## src/rtl/fetch_stage.sv

```systemverilog
// fetch_stage: RV32I instruction fetch with IF/ID pipeline register.
// Owns the PC, issues word fetches over a req/ack handshake, and buffers one
// response in a skid register while decode is stalled. Redirects flush IF/ID.
// A fetch that is in flight when a redirect arrives still completes, and its
// data is thrown away.
module fetch_stage #(
    parameter logic [31:0] RESET_PC = 32'h0000_0000
) (
    input  logic        clk,
    input  logic        resetn,
    output logic        imem_req,
    output logic [31:0] imem_addr,
    input  logic        imem_ack,
    input  logic [31:0] imem_rdata,
    input  logic        redirect_valid,
    input  logic [31:0] redirect_pc,
    input  logic        stall,
    output logic        id_valid,
    output logic [31:0] id_pc,
    output logic [31:0] id_pc_plus4,
    output logic [31:0] id_instr,
    output logic [6:0]  id_opcode,
    output logic [2:0]  id_funct3,
    output logic [6:0]  id_funct7
);

    localparam logic [31:0] NOP = 32'h0000_0013;  // addi x0,x0,0

    typedef enum logic [1:0] {
        S_IDLE,
        S_REQ,
        S_HOLD,
        S_DROP
    } state_t;

    state_t      state, state_next;
    logic [31:0] pc, pc_next;
    logic [31:0] drop_addr;
    logic [31:0] skid_instr, skid_pc;
    logic [31:0] target;

    // Datapath control decoded from the FSM.
    logic        load_mem;   // IF/ID <= memory response
    logic        load_skid;  // skid  <= memory response
    logic        skid_to_id; // IF/ID <= skid buffer
    logic        flush;      // IF/ID <= bubble (redirect)
    logic        bubble;     // nothing new for decode this cycle
    logic        latch_drop; // remember address of the killed fetch

    // Redirect targets are always word aligned; the low two bits are masked off.
    assign target = redirect_pc & ~32'h0000_0003;

    // State register.
    // NOTE: sequential state is written with non-blocking (<=) so every
    // register samples pre-edge values regardless of statement order.
    always_ff @(posedge clk or negedge resetn) begin
        if (!resetn) state <= S_IDLE;
        else         state <= state_next;
    end

    // Next-state, next-PC and datapath control; redirect has top priority.
    // NOTE: every output of this block gets a default first, so no path
    // leaves a signal unassigned and no latch is inferred.
    always_comb begin
        state_next = state;
        pc_next    = pc;
        load_mem   = 1'b0;
        load_skid  = 1'b0;
        skid_to_id = 1'b0;
        flush      = 1'b0;
        bubble     = 1'b0;
        latch_drop = 1'b0;
        case (state)
            S_IDLE: begin
                state_next = S_REQ;
                if (redirect_valid) begin
                    pc_next = target;
                    flush   = 1'b1;
                end
            end
            S_REQ: begin
                if (redirect_valid) begin
                    pc_next = target;
                    flush   = 1'b1;
                    if (!imem_ack) begin
                        // The fetch stays on the bus at its old address.
                        state_next = S_DROP;
                        latch_drop = 1'b1;
                    end
                end else if (imem_ack) begin
                    pc_next = pc + 32'd4;
                    if (stall) begin
                        load_skid  = 1'b1;
                        state_next = S_HOLD;
                    end else begin
                        load_mem = 1'b1;
                    end
                end else if (!stall) begin
                    bubble = 1'b1;
                end
            end
            S_HOLD: begin
                if (redirect_valid) begin
                    pc_next    = target;
                    flush      = 1'b1;
                    state_next = S_REQ;
                end else if (!stall) begin
                    skid_to_id = 1'b1;
                    state_next = S_REQ;
                end
            end
            S_DROP: begin
                if (redirect_valid) begin
                    pc_next = target;
                    flush   = 1'b1;
                end
                if (imem_ack) state_next = S_REQ;
            end
            default: state_next = S_IDLE;
        endcase
    end

    // Memory request outputs: a killed fetch keeps its original address.
    always_comb begin
        imem_req  = (state == S_REQ) || (state == S_DROP);
        imem_addr = (state == S_DROP) ? drop_addr : pc;
    end

    // PC, skid buffer and drop address.
    always_ff @(posedge clk or negedge resetn) begin
        if (!resetn) begin
            pc         <= RESET_PC;
            drop_addr  <= 32'h0;
            skid_instr <= NOP;
            skid_pc    <= 32'h0;
        end else begin
            pc <= pc_next;
            if (latch_drop) drop_addr <= pc;
            if (load_skid) begin
                skid_instr <= imem_rdata;
                skid_pc    <= pc;
            end
        end
    end

    // IF/ID pipeline register: flush, load from memory, load from skid, or bubble.
    always_ff @(posedge clk or negedge resetn) begin
        if (!resetn) begin
            id_valid    <= 1'b0;
            id_instr    <= NOP;
            id_pc       <= 32'h0;
            id_pc_plus4 <= 32'd4;
        end else if (flush || bubble) begin
            id_valid <= 1'b0;
            id_instr <= NOP;
        end else if (load_mem) begin
            id_valid    <= 1'b1;
            id_instr    <= imem_rdata;
            id_pc       <= pc;
            id_pc_plus4 <= pc + 32'd4;
        end else if (skid_to_id) begin
            id_valid    <= 1'b1;
            id_instr    <= skid_instr;
            id_pc       <= skid_pc;
            id_pc_plus4 <= skid_pc + 32'd4;
        end
    end

    // Pre-split fields for the control unit.
    assign id_opcode = id_instr[6:0];
    assign id_funct3 = id_instr[14:12];
    assign id_funct7 = id_instr[31:25];

endmodule

```

## config.mk

```make
export PLATFORM = ihp-sg13g2
export DESIGN_NAME = fetch_stage
export DESIGN_NICKNAME = d
export VERILOG_FILES = /design/src/rtl/fetch_stage.sv
export SDC_FILE = /design/constraint.sdc
export NUM_CORES = 1
export LEC_CHECK = 0
export ABC_AREA = 1
export BUFFER_PORTS_ARGS = -buffer_cell sg13g2_buf_2
export CAP_MARGIN = 10
export CORE_MARGIN = 17
export CORE_UTILIZATION = 25
export CTS_CLUSTER_SIZE = 8
export DETAILED_ROUTE_END_ITERATION = 16
export HOLD_SLACK_MARGIN = 0.06
export SYNTH_ARGS = -nofsm -noshare
export SYNTH_HDL_FRONTEND = slang
export SYNTH_SLANG_ARGS = --single-unit
```

## constraint.sdc

```tcl
create_clock -name clk -period 3.5 [get_ports clk]
set_input_delay 0.7 -clock clk [delete_from_list [all_inputs] [get_ports clk]]
set_output_delay 0.7 -clock clk [all_outputs]
set_load 0.02 [all_outputs]
```

## ihp-sg13g2_excerpts/config.mk

```make
# Excerpt of ihp-sg13g2/config.mk
# A value set with ?= is a default, which the design's own settings replace.
export DONT_USE_CELLS += \
sg13g2_lgcp_1 \
sg13g2_sighold \
sg13g2_slgcp_1 \
sg13g2_dfrbp_2
export IO_PLACER_V ?= Metal2
export IO_PLACER_H ?= Metal3
export CORE_MARGIN ?= 17.5
export PLACE_DENSITY ?= 0.65
export MIN_ROUTING_LAYER    ?= Metal2
export MAX_ROUTING_LAYER    ?= Metal5
```

## ihp-sg13g2_excerpts/tech.lef

```lef
# Excerpt of ihp-sg13g2/lef/sg13g2_tech.lef
LAYER Metal1
  TYPE ROUTING ;
  DIRECTION HORIZONTAL ;
  PITCH 0.42 ;
  WIDTH 0.16 ;
END Metal1
LAYER Metal2
  TYPE ROUTING ;
  DIRECTION VERTICAL ;
  PITCH 0.48 ;
  WIDTH 0.20 ;
END Metal2
LAYER Metal3
  TYPE ROUTING ;
  DIRECTION HORIZONTAL ;
  PITCH 0.42 ;
  WIDTH 0.20 ;
END Metal3
LAYER Metal4
  TYPE ROUTING ;
  DIRECTION VERTICAL ;
  PITCH 0.48 ;
  WIDTH 0.20 ;
END Metal4
LAYER Metal5
  TYPE ROUTING ;
  DIRECTION HORIZONTAL ;
  PITCH 0.42 ;
  WIDTH 0.20 ;
END Metal5
# Excerpt of ihp-sg13g2/lef/sg13g2_stdcell.lef
SITE CoreSite
  CLASS CORE ;
  SIZE 0.48 BY 3.78 ;
END CoreSite
```

## ihp-sg13g2_excerpts/setRC.tcl

```tcl
# Excerpt of ihp-sg13g2/setRC.tcl
# Resistance in kohm and capacitance in pF, per um of wire. Final timing uses extracted values instead.
set_layer_rc -layer Metal2 -resistance 2.53519E-03 -capacitance 1.69121E-04
set_layer_rc -layer Metal3 -resistance 1.54329E-03 -capacitance 1.82832E-04
set_layer_rc -layer Metal4 -resistance 6.31424E-04 -capacitance 1.66454E-04
set_layer_rc -layer Metal5 -resistance 6.84051E-04 -capacitance 8.57431E-05
set_wire_rc -signal -resistance 2.07259E-03 -capacitance 1.73072E-04
set_wire_rc -clock -resistance 2.48603E-03 -capacitance 1.44812E-04
```

## ihp-sg13g2_excerpts/cells.lib

```liberty
/* Excerpt of the cell library that the flow read, with its values unchanged. Cells: for some kinds
   of gate, the type with the most instances after synthesis of the first run. Some cells of the
   worst setup path after layout of the first run are included. Some of that path's arcs have their
   delay table, with only the index points near the path's slews and loads. Further tables are
   examples, with their first few index points only. Everything else is left out. */
/* ihp-sg13g2/lib/sg13g2_stdcell_typ_1p20V_25C.lib */
library (sg13g2_stdcell_typ_1p20V_25C) {
  delay_model : table_lookup;
  capacitive_load_unit (1,pf);
  leakage_power_unit : "1pW";
  time_unit : "1ns";
  voltage_unit : "1V";
  nom_temperature : 25;
  nom_voltage : 1.2;
  operating_conditions (sg13g2_stdcell_typ_1p20V_25C) {
    process : 1;
    temperature : 25;
    voltage : 1.2;
  }
  lu_table_template (TIMING_DELAY_7x7ds1) {
    variable_1 : input_net_transition;
    variable_2 : total_output_net_capacitance;
  }
  power_lut_template (passive_POWER_7x1ds1) {
    variable_1 : input_transition_time;
  }
  cell (sg13g2_dfrbpq_1) {
    area : 48.9888;
    cell_leakage_power : 510.516;
    pin (Q) {
      direction : "output";
      function : "IQ";
      timing () {
        related_pin : "CLK";
        timing_sense : non_unate;
        timing_type : rising_edge;
        cell_rise (TIMING_DELAY_7x7ds1) {
          index_1 ("0.0186, 0.0966");
          index_2 ("0.001, 0.0234, 0.039");
          values ( \
            "0.156312, 0.221556, 0.264872", \
            "0.193883, 0.259702, 0.303134" \
          );
        }
      }
    }
    pin (CLK) {
      direction : "input";
      capacitance : 0.00276968;
      internal_power () {
        rise_power (passive_POWER_7x1ds1) {
          index_1 ("0.0186, 0.0966");
          values ( \
            "0.0110468, 0.0106605" \
          );
        }
      }
    }
    pin (D) {
      direction : "input";
      capacitance : 0.00141962;
    }
    pin (RESET_B) {
      direction : "input";
      capacitance : 0.00508666;
    }
    ff (IQ,IQN) {
      clear : "RESET_B'";
      clocked_on : "CLK";
      next_state : "D";
    }
  }
  cell (sg13g2_inv_1) {
    area : 5.4432;
    cell_leakage_power : 63.0032;
    pin (Y) {
      direction : "output";
      function : "!(A)";
    }
    pin (A) {
      direction : "input";
      capacitance : 0.00286745;
    }
  }
  cell (sg13g2_nand2_1) {
    area : 7.2576;
    pin (Y) {
      direction : "output";
      function : "!(A*B)";
      timing () {
        related_pin : "A";
        timing_sense : negative_unate;
        timing_type : combinational;
        cell_fall (TIMING_DELAY_7x7ds1) {
          index_1 ("0.0186, 0.0966, 0.174");
          index_2 ("0.001, 0.0234");
          values ( \
            "0.0301493, 0.124142", \
            "0.0529312, 0.165599", \
            "0.0657727, 0.201198" \
          );
        }
      }
    }
    pin (A) {
      direction : "input";
      capacitance : 0.00288593;
    }
    pin (B) {
      direction : "input";
      capacitance : 0.00297812;
    }
  }
  cell (sg13g2_nand3_1) {
    area : 9.072;
    pin (Y) {
      direction : "output";
      function : "!(A*B*C)";
      timing () {
        related_pin : "A";
        timing_sense : negative_unate;
        timing_type : combinational;
        cell_fall (TIMING_DELAY_7x7ds1) {
          index_1 ("0.0186, 0.0966, 0.174, 0.3294, 0.6408");
          index_2 ("0.001, 0.0234");
          values ( \
            "0.0439296, 0.180243", \
            "0.0694206, 0.217081", \
            "0.0856332, 0.252329", \
            "0.108146, 0.311207", \
            "0.140848, 0.401689" \
          );
        }
      }
    }
    pin (A) {
      direction : "input";
      capacitance : 0.00287977;
    }
    pin (B) {
      direction : "input";
      capacitance : 0.00300949;
    }
    pin (C) {
      direction : "input";
      capacitance : 0.00297917;
    }
  }
  cell (sg13g2_nand4_1) {
    area : 10.8864;
    pin (Y) {
      direction : "output";
      function : "!(A*B*C*D)";
      timing () {
        related_pin : "A";
        timing_sense : negative_unate;
        timing_type : combinational;
        cell_fall (TIMING_DELAY_7x7ds1) {
          index_1 ("0.0966, 0.174, 0.3294");
          index_2 ("0.001, 0.0234");
          values ( \
            "0.0832838, 0.269501", \
            "0.101703, 0.302745", \
            "0.128065, 0.362824" \
          );
        }
      }
    }
    pin (A) {
      direction : "input";
      capacitance : 0.00287103;
    }
    pin (B) {
      direction : "input";
      capacitance : 0.00301034;
    }
    pin (C) {
      direction : "input";
      capacitance : 0.00302907;
    }
    pin (D) {
      direction : "input";
      capacitance : 0.00299934;
    }
  }
  cell (sg13g2_nor2b_2) {
    area : 12.7008;
    pin (Y) {
      direction : "output";
      function : "!(A+!B_N)";
      timing () {
        related_pin : "A";
        timing_sense : negative_unate;
        timing_type : combinational;
        cell_fall (TIMING_DELAY_7x7ds1) {
          index_1 ("0.0186, 0.0966");
          index_2 ("0.001, 0.0468, 0.078");
          values ( \
            "0.0200522, 0.0762119, 0.112291", \
            "0.0392955, 0.122412, 0.161426" \
          );
        }
      }
    }
    pin (A) {
      direction : "input";
      capacitance : 0.00567165;
    }
    pin (B_N) {
      direction : "input";
      capacitance : 0.00268047;
    }
  }
  cell (sg13g2_nor3_1) {
    area : 9.072;
    pin (Y) {
      direction : "output";
      function : "!(A+B+C)";
      timing () {
        related_pin : "C";
        timing_sense : negative_unate;
        timing_type : combinational;
        cell_rise (TIMING_DELAY_7x7ds1) {
          index_1 ("0.0966, 0.174");
          index_2 ("0.001, 0.0234");
          values ( \
            "0.079928, 0.28532", \
            "0.0963977, 0.315647" \
          );
        }
      }
    }
    pin (A) {
      direction : "input";
      capacitance : 0.00301098;
    }
    pin (B) {
      direction : "input";
      capacitance : 0.00302226;
    }
    pin (C) {
      direction : "input";
      capacitance : 0.00289876;
    }
  }
  cell (sg13g2_o21ai_1) {
    area : 9.072;
    cell_leakage_power : 126.64;
    pin (Y) {
      direction : "output";
      function : "!((A1+A2)*B1)";
    }
    pin (A1) {
      direction : "input";
      capacitance : 0.00337155;
    }
    pin (A2) {
      direction : "input";
      capacitance : 0.0033406;
    }
    pin (B1) {
      direction : "input";
      capacitance : 0.00320963;
    }
  }
}
```

# Cells and area after synthesis of the first run, for the excerpt's cell types
# synth_cell_usage
lib_cell,n,total_area_um2
dfrbpq_1,217,10630.6
o21ai_1,189,1714.6
inv_1,180,979.8
nand2_1,135,979.8
nand3_1,18,163.3
nor3_1,13,117.9
nand4_1,9,98.0
nor2b_2,1,12.7
other types (20),435,4267.0
all cells,1197,18963.7

# Slew, load and delay along the final worst setup path of the first run
# Loads are pin plus wire capacitance. Wire resistance can move a delay away from a plain table lookup.
# layout_launch
path_type,register to register
launch_clk_at_ns,0.3090
# layout_arcs
lib_cell,pins,edge_in_out,wire_delay_in_ns,in_slew_ns,fanout,load_pF,arc_delay_ns
dfrbpq_1,CLK -> Q,rise -> rise,0.0000,0.0271,6,0.0271,0.2361
nand2_1,A -> Y,rise -> fall,0.0000,0.1158,3,0.0195,0.1536
nor3_2,C -> Y,fall -> rise,0.0003,0.1346,4,0.0203,0.1696
nand4_1,A -> Y,rise -> fall,0.0004,0.1675,2,0.0115,0.1934
nor3_2,C -> Y,fall -> rise,0.0002,0.1711,4,0.0256,0.2058
nand4_1,A -> Y,rise -> fall,0.0008,0.2025,2,0.0147,0.2328
nor3_2,C -> Y,fall -> rise,0.0003,0.2090,2,0.0135,0.1533
nand4_1,A -> Y,rise -> fall,0.0002,0.1392,3,0.0178,0.2387
nor3_2,C -> Y,fall -> rise,0.0002,0.2305,3,0.0158,0.1696
nand3_1,A -> Y,rise -> fall,0.0003,0.1546,2,0.0108,0.1524
nor3_1,C -> Y,fall -> rise,0.0001,0.1266,2,0.0208,0.2719
nand3_1,A -> Y,rise -> fall,0.0006,0.2919,3,0.0129,0.2059
nand2_1,A -> Y,fall -> rise,0.0001,0.1676,1,0.0041,0.0683
nand2_1,A -> Y,rise -> fall,0.0000,0.0536,2,0.0083,0.0736
nand2_1,A -> Y,fall -> rise,0.0001,0.0621,1,0.0057,0.0505
nand2_1,A -> Y,rise -> fall,0.0001,0.0526,1,0.0080,0.0722
nor2_2,B -> Y,fall -> rise,0.0001,0.0810,1,0.0065,0.0670
nor2b_2,A -> Y,rise -> fall,0.0000,0.0543,1,0.0037,0.0329
# layout_path_end
arrival_ns,3.0601
required_ns,3.6978
setup_slack_ns,0.6376

==> impl_results.md, run 1 <==
- RSZ-0062 raised after global routing: false
- Cell Pwr Density: between 400 and 500 nW/µm²
- Status: complete, no violations
- Layout Skew: 0.0119 ns
- Hold Path Class: reg2reg
- Row cnt: 72
- Routed Wire Length: 48700 µm
- Max-fanout violation count: 0
- R2r endpoint: id_pc_plus4[31]
- Iteration-0 DRC Markers: roughly 390
- WL/cell: around 33 µm
- CTS clk-pin slew, worst paths: about 0.030 ns
- Layout net count: between 1500 and 2000
- Hold-fix buffers, CTS: 0
- First-pass GRT wire length: slightly above 70000 µm
- Clock Sinks: 217
- Crit path largest cell delay: 0.27 ns
- Worst Hold Path EP: skid_pc[15]
- Unique masters post-synth: 28
- Length of the first detailed-routing pass in iterations: 4
- Total CTS buffers: 33
- Fin crit share: 0.818
- Latest clock arrival within the worst-skew pair: approximately 0.31 ns
- Fmax: between 0.3 and 0.4 GHz
- Initial Utilization: 0.253
- Post-synthesis register bit count: ~220
- Tmin final: 2.86 ns
- Wire length on Metal3: roughly 23000 µm
- Fin area: ~23000 µm²
- Most frequent cells in the layout: dfrbpq_1 (217), buf_2 (212), o21ai_1 (189)
- Mapped cell area: ~19000 µm²
- Total grt overflow: 0
- Die Wd: between 300 and 400 µm
- Hpwl dp: approximately 40000 µm
- Post-Route Setup TNS: 0 ns
- Hold Crit Start: pc[15]
- Crit start category: flop
- I/O Buffers: just over 200
- Final setup viols: 0
- Tapcell count: 0
- # DRC: 0
- Die area: between 90000 and 100000 µm²
- Die Y: approximately 310 µm
- Worst R2R Setup Slack: ~0.64 ns
- Tightest Pin Transition: 0.620 ns
- Peak supply drop: 6030 µV
- Placed insts: about 1500
- Hold depth: 2
- Vias in the first global route: approximately 9600
- Remaining antenna violation count: 0
- Buffers and inverters on the worst path: 0
- Commonest non-fill, non-tap cell in the layout: dfrbpq_1
- Clk pwr share: 0.217
- Endpoint type of the worst setup path: flop
- CP startpoint: pc[2]
- CP cell instances: nand2_1 > nor3_2 > nand4_1 > nor3_2 > nand4_1 > nor3_2 > nand4_1 > nor3_2 > nand3_1 > nor3_1 > nand3_1 > nand2_1 > nand2_1 > nand2_1 > nand2_1 > nor2_2 > nor2b_2
- Syn. warnings: 1
- RePlAce Congestion: about 0.51
- Crit path top cell by count: nand2_1
- R2R cell count: 17
- Combinational cell fraction of total power: 0.253
- R2r startpoint: pc[2]
- Switching share of power: 0.280
- # fillers: 5012
- GRT Total Usage: 0.0651
- Most used DFF post-synth: dfrbpq_1
- CTS tree: done
- Buffer count from post-CTS setup fixing: 0
- Core area: 74900 µm²
- Final hold viol count: 0
- Via Count: between 9000 and 10000
- Root buf cell: buf_8
- Part of the power in registers: 0.530
- CTS Buffer Depth: 3
- H-tree levels: 2
- Largest family of logic cells by synthesized area: compound AO/OA/AOI/OAI gates
- Crit Path Max Fanout: 6
- Antenna fix cells: 0
- Delay-heaviest family, CP: simple AND/OR/NAND/NOR gates
- DR vias/cell: about 6.2
- Cells after Synth: between 1000 and 1500
- XOR/XNOR Fraction of Synth Area: 0.0191
- Max-slew violations: 0
- Worst slew margin: 0.753
- Total power: 9430 µW
- Non-Filler Instances: roughly 1500
- Arrival time worst endpoint: around 3.1 ns
- Metal4 WL: around 1300 µm
- Largest net degree at the start of global routing: 9
- Initial antenna violation count: 0
- Util after Layout: 0.302
- CP max stage cell: nor3_1
- NetSw: roughly 2600 µW
- LEAKAGE: between 3 and 4 µW
- Metal2 WL: around 24000 µm
- Simple-Gate Fraction of Synth Area: 0.134
- Critical path type: reg2reg
- Register area share after synthesis: 0.561
- # Max-Cap Violations: 0
- Fraction of layout instances using a drive strength above 1: 0.178
- Syn avg cell area: 15.8 µm²
- Layout overhead on the synthesized area: 19.1%
- Mux contribution to synthesized area: 0
- Dpl cell area: between 20000 and 25000 µm²
- Post_cts resized: 0
- Ports: 216
- Power Internal: just under 7000 µW
- Crit path required time: ~3.7 ns
- Compound-Gate Fraction of Synth Area: 0.193
## how the worst max path moves through the flow
stage,slack [ns],endpoint,cells after the start
after floorplan,1.06,id_pc_plus4[31],15
after global routing,0.24,pc[29],16
after global placement,0.63,id_pc_plus4[31],17
after CTS,0.63,pc[29],16
final,0.64,id_pc_plus4[31],17
after detailed placement,0.65,pc[29],16
## power groups by stage
stage,logic [µW],clock network (µW),registers [µW]
after floorplan,1240,0,5120
after global placement,2390,0,5000
after detailed placement,2420,0,5020
after CTS,2430,2070,5000
after global routing,2670,2160,5080
final,2380,2050,5000
## cell families (layout without fill, tap and decap cells)
logic type / Yosys count / in the layout
AND/OR/NAND/NOR: 317 / 317
other: 1 / 6
flip-flops: 217 / 217
XOR/XNOR: 25 / 25
buffers and inverters: 279 / 565
AO/OA/AOI/OAI: 358 / 358
## cells in the mapped netlist (2+ instances only)
| library cell | count | area, µm² |
|---|---|---|
| dfrbpq_1 | 217 | 10600 |
| o21ai_1 | 189 | 1710 |
| inv_1 | 180 | 980 |
| nand2_1 | 135 | 980 |
| nor2_1 | 110 | 798 |
| buf_1 | 93 | 675 |
| a21oi_1 | 83 | 753 |
| a221oi_1 | 72 | 1050 |
| xnor2_1 | 24 | 348 |
| nand3_1 | 18 | 163 |
| nor3_1 | 13 | 118 |
| a22oi_1 | 12 | 130 |
| nor3_2 | 10 | 163 |
| nand4_1 | 9 | 98.0 |
| nor2b_1 | 6 | 54.4 |
| and2_1 | 4 | 36.3 |
| nand2b_1 | 4 | 36.3 |
| nor2_2 | 4 | 43.5 |
| buf_8 | 3 | 70.8 |
| a21o_1 | 2 | 25.4 |
| nand2_2 | 2 | 21.8 |
## metal layers
metal | GRT usage | vias to the layer above | part of all wire
Metal1 | - | 4734 | -
Metal2 | 0.152 | 4312 | 0.50
Metal3 | 0.111 | 152 | 0.48
Metal4 | 0.00182 | 0 | 0.026
Metal5 | 0 | - | 0
## flip-flops by register name, summed over array words and instances, names as in the netlist
name         count
id_valid         1
id_pc_plus4     30
skid_pc         30
id_pc           30
skid_instr      32
pc              30
drop_addr       30
id_instr        32
state            2
## through the flow
stage	hold slack (ns)	setup WS (ns)
global placement	0.273	0.629
CTS	0.282	0.629
finish	0.286	0.638
global route	0.299	0.242
detailed placement	0.275	0.654
floorplan	0.268	1.06
## final cells by class
type / count / area [µm²] / area share
flip-flops and latches: 217 / 10600 / 0.470
tie cells: 6 / 43.5 / 0.00193
multi-input cells: 700 / 6570 / 0.291
inverters: 181 / 987 / 0.0437
clock inverters: 1 / 5.44 / 0.000241
repair buffers: 349 / 2920 / 0.129
clock buffers: 34 / 1430 / 0.0634
## worst register-to-register path: cells and delay by family, from the launching register on
kind          cells  stage delay, ns
flops             1            0.24
simple gates     17            2.50
(Power assumes the default switching activity.)
==> inputs of run 2 (changes only) <==
- ABC_AREA: 1 -> 0
- clock period: 3.5 -> 2.7 ns (I/O delays scaled with it)
==> run 2 against run 1 <==
Compared with the run above: final cell count shrank 6.3%; via count decreased by 0.15%; sequential cell count did not move; combinational power shrank 33%; critical path depth shrank 12; first-iteration DRC count rose by 21%; synthesized cell count shrank 3.8%; clock skew barely moved; sequential share of layout area fell by 2.1 points; total power increased by 6.3%.
==> impl_results.md, run 2 <==
- Peak supply drop: 5550 µV (-8.0%)
- Layout Skew: 0.0118 ns (-0.000126 ns)
- Die area: 102000 µm² (+6.8%)
- XOR/XNOR Fraction of Synth Area: 0.0412 (+0.0221)
- R2r startpoint: pc[6]
- R2r endpoint: pc[21]
- Worst Hold Path EP: drop_addr[11]
- Layout net count: 1463 (-6.0%)
- Crit start category: flop
- Count leader, synth: dfrbpq_1
- Total grt overflow: 0 (unchanged)
- Vias in the first global route: 9589 (-0.052%)
- Endpoint type of the worst setup path: output port
- Hold depth: 2 (unchanged)
- Row cnt: 75 (+4.2%)
- Tightest Pin Transition: 0.689 ns (+0.0687 ns)
- RePlAce Congestion: 0.510 (-0.27%)
- Tmin final: 2.14 ns
- Most frequent cells in the layout: dfrbpq_1 (217), buf_2 (217), nor2_1 (178)
- Total power: 10000 µW (+6.3%)
- Status: complete, no violations
- Ports: 216 (unchanged)
- Syn. warnings: 1 (unchanged)
- Simple-Gate Fraction of Synth Area: 0.188 (+0.0542)
- Crit path largest cell delay: 0.31 ns (+0.04 ns)
- RSZ-0062 raised after global routing: false
- Mapped cell area: 20400 µm² (+7.6%)
- Max-slew violations: 0 (unchanged)
- Most used DFF post-synth: dfrbpq_1
- Crit path top cell by count: buf_2
- Latest clock arrival within the worst-skew pair: 0.26 ns (-0.05 ns)
- CTS Buffer Depth: 3 (unchanged)
- DR vias/cell: 6.59 (+6.6%)
- Wire length on Metal3: 25200 µm (+8.5%)
- Iteration-0 DRC Markers: 472 (+21%)
- Crit path required time: 2.16 ns (-1.54 ns)
- Cells after Synth: 1151 (-3.8%)
- H-tree levels: 2 (unchanged)
- I/O Buffers: 207 (unchanged)
- Initial Utilization: 0.253 (-0.000820)
- Total CTS buffers: 33 (unchanged)
- Routed Wire Length: 52700 µm (+8.0%)
- Hpwl dp: 42500 µm (+9.0%)
- CTS clk-pin slew, worst paths: 0.03 ns (about the same)
- Post-synthesis register bit count: 217 (unchanged)
- Fmax: between 0.4 and 0.5 GHz
- Length of the first detailed-routing pass in iterations: 5 (+1)
- Arrival time worst endpoint: 1.60 ns (-1.46 ns)
- Crit Path Max Fanout: 8 (+2)
- Initial antenna violation count: 0 (unchanged)
- Area contributors post-synth: dfrbpq_1 (52%), mux2_1 (11%), nor2_1 (6.3%)
- Delay-heaviest family, CP: buffers and inverters
- Min Hold Slack: 0.284 ns (-0.00181 ns)
- First-pass GRT wire length: 76000 µm (+6.2%)
- WL/cell: 37.8 µm (+15%)
- Mux contribution to synthesized area: 0.106 (+0.106)
- LEAKAGE: 3.71 µW (+9.7%)
- Compound-Gate Fraction of Synth Area: 0.0707 (-0.123)
- Util after Layout: 0.292 (-0.00943)
- Highest metal used: Metal4
- Post-synth top area cell: dfrbpq_1
- # DRC: 0 (unchanged)
- Largest net degree at the start of global routing: 9 (unchanged)
- Top cell type's share of synthesized area: 0.521 (-0.0398)
- Hold Crit Start: drop_addr[11]
- Fin crit share: 0.792
- Die Wd: 320 µm (+3.3%)
- Post-Route Setup TNS: 0 ns (unchanged)
- Post_cts resized: 0 (unchanged)
- Clock Sinks: 217 (unchanged)
- Unique masters post-synth: 33 (+18%)
- CP cell instances: nand2_1 > buf_2 > buf_1 > mux2_1 > buf_2
- Max-fanout violation count: 0 (unchanged)
- Final setup viols: 0 (unchanged)
- Critical path type: reg2out
- Tapcell count: 0 (unchanged)
- Hold-fix buffers, CTS: 0 (unchanged)
- # fillers: 5359 (+6.9%)
- CP max stage cell: nand2_1
- Buffer count from post-CTS setup fixing: 0 (unchanged)
- Final hold viol count: 0 (unchanged)
- Antenna fix cells: 0 (unchanged)
- Metal2 WL: 26100 µm (+7.6%)
- Worst slew margin: 0.725 (-0.0274)
- Remaining antenna violation count: 0 (unchanged)
- R2R cell count: 6 (-11)
- Core area: 80800 µm² (+8.0%)
- Root buf cell: buf_16
- Worst R2R Setup Slack: 0.84 ns (+0.20 ns)
- Syn avg cell area: 17.7 µm² (+12%)
- Metal4 WL: 1370 µm (+7.3%)
- WP depth: 5 (-12)
- Cell Pwr Density: 424 nW/µm² (+1.6%)
- # Max-Cap Violations: 0 (unchanged)
- Fraction of layout instances using a drive strength above 1: 0.186 (+0.00770)
- GRT Total Usage: 0.0655 (+0.000389)
- Register area share after synthesis: 0.521 (-0.0398)
- Buffers and inverters on the worst path: 3 (+3)
- Layout overhead on the synthesized area: 15.8%
- Biggest regs: id_instr: 32 flops, skid_instr: 32 flops
- Largest family of logic cells by synthesized area: simple AND/OR/NAND/NOR gates
- CTS tree: done
- Die Y: 320 µm (+3.3%)
- Hold Path Class: reg2reg
- Via Count: 9184 (-0.15%)
- Top cells by count, synth: dfrbpq_1 (217), nor2_1 (178), mux2_1 (119)
-- run 2: cell count changes after synthesis, sizes merged, moves of 16 or more --
cell,change
a21oi,-57
a221oi,-34
buf,+49
inv,-146
mux2,+119
nand2,-64
nand3,+16
nor2,+65
nor4,+42
o21ai,-133
xor2,+26
-- run 2: layout make-up --
cell class / instances / area (µm²) / area share
clock buffers: 34 / 1540 / 0.0652
clock inverters: 1 / 5.44 / 0.000230
tie cells: 6 / 43.5 / 0.00184
multi-input cells: 751 / 8280 / 0.350
flip-flops and latches: 217 / 10600 / 0.450
repair buffers: 350 / 2940 / 0.124
inverters: 35 / 191 / 0.00806
-- run 2: cell families (layout without fill, tap and decap cells) --
logic type	count (synthesis)	in the layout
DFF	217	217
other	1	6
buffers and inverters	182	420
and+or+nand+nor	442	442
muxes	119	119
xor gates and xnor gates	58	58
AOI/OAI and AO/OA	132	132
-- run 2: tightest hold or removal path, cell delays in order (launching register included) --
cell and delay, ns:
dfrbpq_1 0.17, nand2_1 0.03, o21ai_1 0.04
-- run 2: power breakdown --
group,internal [µW],switching [µW]
Clock,1830,965
Sequential,5250,381
Combinational,700,900
-- run 2: through the flow --
step	std cells	setup slack, ns	instance area (µm²)
2_1_floorplan	1156	1.22	20400
3_3_place_gp	1359	0.493	22100
3_5_place_dp	1359	0.532	22100
4_1_cts	1394	0.557	23600
5_1_grt	1394	0.444	23600
6_report	1394	0.562	23600
-- run 2: how the worst max path moves through the flow --
stage | slack (ns) | from | to
after CTS | 0.56 | state[0] | imem_addr[27]
final | 0.56 | state[0] | imem_addr[27]
after floorplan | 1.22 | redirect_valid | id_pc_plus4[12]
after global placement | 0.49 | imem_ack | id_pc_plus4[18]
after global routing | 0.44 | state[0] | imem_addr[27]
after detailed placement | 0.53 | redirect_valid | drop_addr[24]
-- run 2: metal layers --
layer   global-route usage  up-vias
Metal1                   -     4577
Metal2               0.154     4428
Metal3               0.111      179
Metal4            0.000750        0
Metal5                   0        -
==> inputs of run 3 (changes only) <==
- clock period: 2.7 -> 2 ns (I/O delays scaled with it)
==> run 3 against run 2 <==
Compared with the run above: final cell count rose by 2.0%; worst hold slack got worse by 0.00051 ns; critical endpoint is now imem_addr[21]; global-route usage rose by 0.20 points; clock-buffer cell count did not move; combinational power up 39%; clock power grew 36%; critical path type unchanged; sequential cell count did not move.
==> impl_results.md, run 3 (same netlist as run 2, synthesis figures left out) <==
- Tapcell count: 0 (unchanged)
- Worst slew margin: 0.840 (+0.115)
- Crit path required time: 1.60 ns (-0.56 ns)
- Antenna fix cells: 0 (unchanged)
- LEAKAGE: 3.69 µW (-0.48%)
- RePlAce Congestion: 0.513 (+0.49%)
- Tmin final: between 1.5 and 2 ns
- Die Y: 320 µm (unchanged)
- Hpwl dp: 42900 µm (+1.0%)
- Clock Sinks: 217 (unchanged)
- Vias in the first global route: 9841 (+2.6%)
- Fmax: around 0.58 GHz
- Arrival time worst endpoint: 1.33 ns (-0.27 ns)
- CTS tree: done
- Dpl cell area: 22500 µm² (+1.8%)
- Critical path type: reg2out
- Routed Wire Length: 53600 µm (+1.7%)
- Post-Route Setup TNS: 0 ns (unchanged)
- Fin area: 24000 µm² (+1.7%)
- Initial antenna violation count: 0 (unchanged)
- DR vias/cell: 6.59 (about the same)
- Commonest non-fill, non-tap cell in the layout: buf_2
- Post_cts resized: 0 (unchanged)
- Crit Path Max Fanout: 7 (-1)
- Fin crit share: 0.865
- Layout overhead on the synthesized area: 17.8%
- Total CTS buffers: 33 (unchanged)
- Initial Utilization: 0.253 (unchanged)
- Crit path largest cell delay: 0.23 ns (-0.08 ns)
- Endpoint type of the worst setup path: output port
- Length of the first detailed-routing pass in iterations: 4 (-1)
- Hold-fix buffers, CTS: 0 (unchanged)
- Delay-heaviest family, CP: buffers and inverters
- Peak supply drop: 7010 µV (+26%)
- Min Hold Slack: 0.283 ns (-0.000515 ns)
- Via Count: 9372 (+2.0%)
- # DRC: 0 (unchanged)
- Buffer count from post-CTS setup fixing: 0 (unchanged)
- Biggest regs: id_instr: 32 flops, skid_instr: 32 flops
- Die Wd: 320 µm (unchanged)
- Crit start category: flop
- Latest clock arrival within the worst-skew pair: 0.26 ns (about the same)
- Layout Skew: 0.00942 ns (-0.00237 ns)
- Iteration-0 DRC Markers: 459 (-2.8%)
- Ports: 216 (unchanged)
- GRT Total Usage: 0.0676 (+0.00202)
- Total grt overflow: 0 (unchanged)
- I/O Buffers: 207 (unchanged)
- Cell Pwr Density: 566 nW/µm² (+34%)
- Final hold viol count: 0 (unchanged)
- Buffers and inverters on the worst path: 3 (unchanged)
- H-tree levels: 2 (unchanged)
- Metal2 WL: 26600 µm (+1.7%)
- Status: complete, no violations
- Row cnt: 75 (unchanged)
- Tightest Pin Transition: 0.401 ns (-0.288 ns)
- Final setup viols: 0 (unchanged)
- Metal4 WL: 1560 µm (+14%)
- Die area: 102000 µm² (unchanged)
- CP max stage cell: dfrbpq_1
- # fillers: 5324 (-0.65%)
- Wire length on Metal3: 25400 µm (+1.1%)
- RSZ-0062 raised after global routing: false
- CP cell instances: nand2_1 > buf_4 > buf_1 > mux2_1 > buf_2
- CTS Buffer Depth: 3 (unchanged)
- CTS clk-pin slew, worst paths: 0.03 ns (about the same)
- First-pass GRT wire length: 78000 µm (+2.6%)
- Hold Path Class: reg2reg
- Root buf cell: buf_16
- WL/cell: 37.7 µm (-0.30%)
- # Max-Cap Violations: 0 (unchanged)
- Fraction of layout instances using a drive strength above 1: 0.193 (+0.00759)
- Max-slew violations: 0 (unchanged)
- Core area: 80800 µm² (unchanged)
- Most frequent cells in the layout: buf_2 (221), dfrbpq_1 (217), nor2_1 (178)
- Remaining antenna violation count: 0 (unchanged)
- Total power: 13600 µW (+36%)
- Largest net degree at the start of global routing: 9 (unchanged)
- Max-fanout violation count: 0 (unchanged)
- Layout net count: 1491 (+1.9%)
==> run 3: changes by cell type in the layout (fill, tap and decap cells not counted), sizes merged <==
cell and change:
buf +28
==> run 3: final timing paths <==
kind                               start              to  slack, ns  depth (start not counted)
min                        drop_addr[11]   drop_addr[11]       0.28                          2
min reg2reg                drop_addr[11]   drop_addr[11]       0.28                          2
min in group asynchronous         resetn     id_instr[8]       0.47                          1
max reg2reg                       pc[11]          pc[21]       0.28                          6
max in group asynchronous         resetn  skid_instr[28]       0.90                          4
max                             state[0]   imem_addr[21]       0.27                          5
==> run 3: report_power, final <==
group,internal [µW],switching [µW],total [µW]
logic,972,1250,2230
clock network,2470,1330,3810
registers,7080,496,7580
total,10500,3080,13600
==> run 3: area by class of cell <==
| type | instances | area (µm²) | area share |
|---|---|---|---|
| multi-input cells | 751 | 8280 | 0.345 |
| inverters | 35 | 191 | 0.00793 |
| flip-flops and latches | 217 | 10600 | 0.442 |
| clock inverters | 1 | 5.44 | 0.000226 |
| repair buffers | 378 | 3340 | 0.139 |
| tie cells | 6 | 43.5 | 0.00181 |
| clock buffers | 34 | 1540 | 0.0642 |
==> run 3: layer usage <==
layer | GRT usage | vias up | part of all wire
Metal4 | 0.00142 | 0 | 0.029
Metal2 | 0.160 | 4484 | 0.50
Metal1 | - | 4642 | -
Metal5 | 0 | - | 0
Metal3 | 0.113 | 246 | 0.47
==> run 3: tightest hold or removal path, stage by stage, from the launching register on <==
cell and delay (ns):
dfrbpq_1 0.17, nand2_1 0.03, o21ai_1 0.04
==> run 3: per-stage QoR <==
stage / util / cells / worst slack (ns)
global route: 0.297 / 1422 / 0.124
CTS: 0.297 / 1422 / 0.204
detailed placement: 0.278 / 1387 / 0.130
floorplan: - / 1156 / 0.660
finish: 0.297 / 1422 / 0.270
global placement: 0.278 / 1387 / 0.184
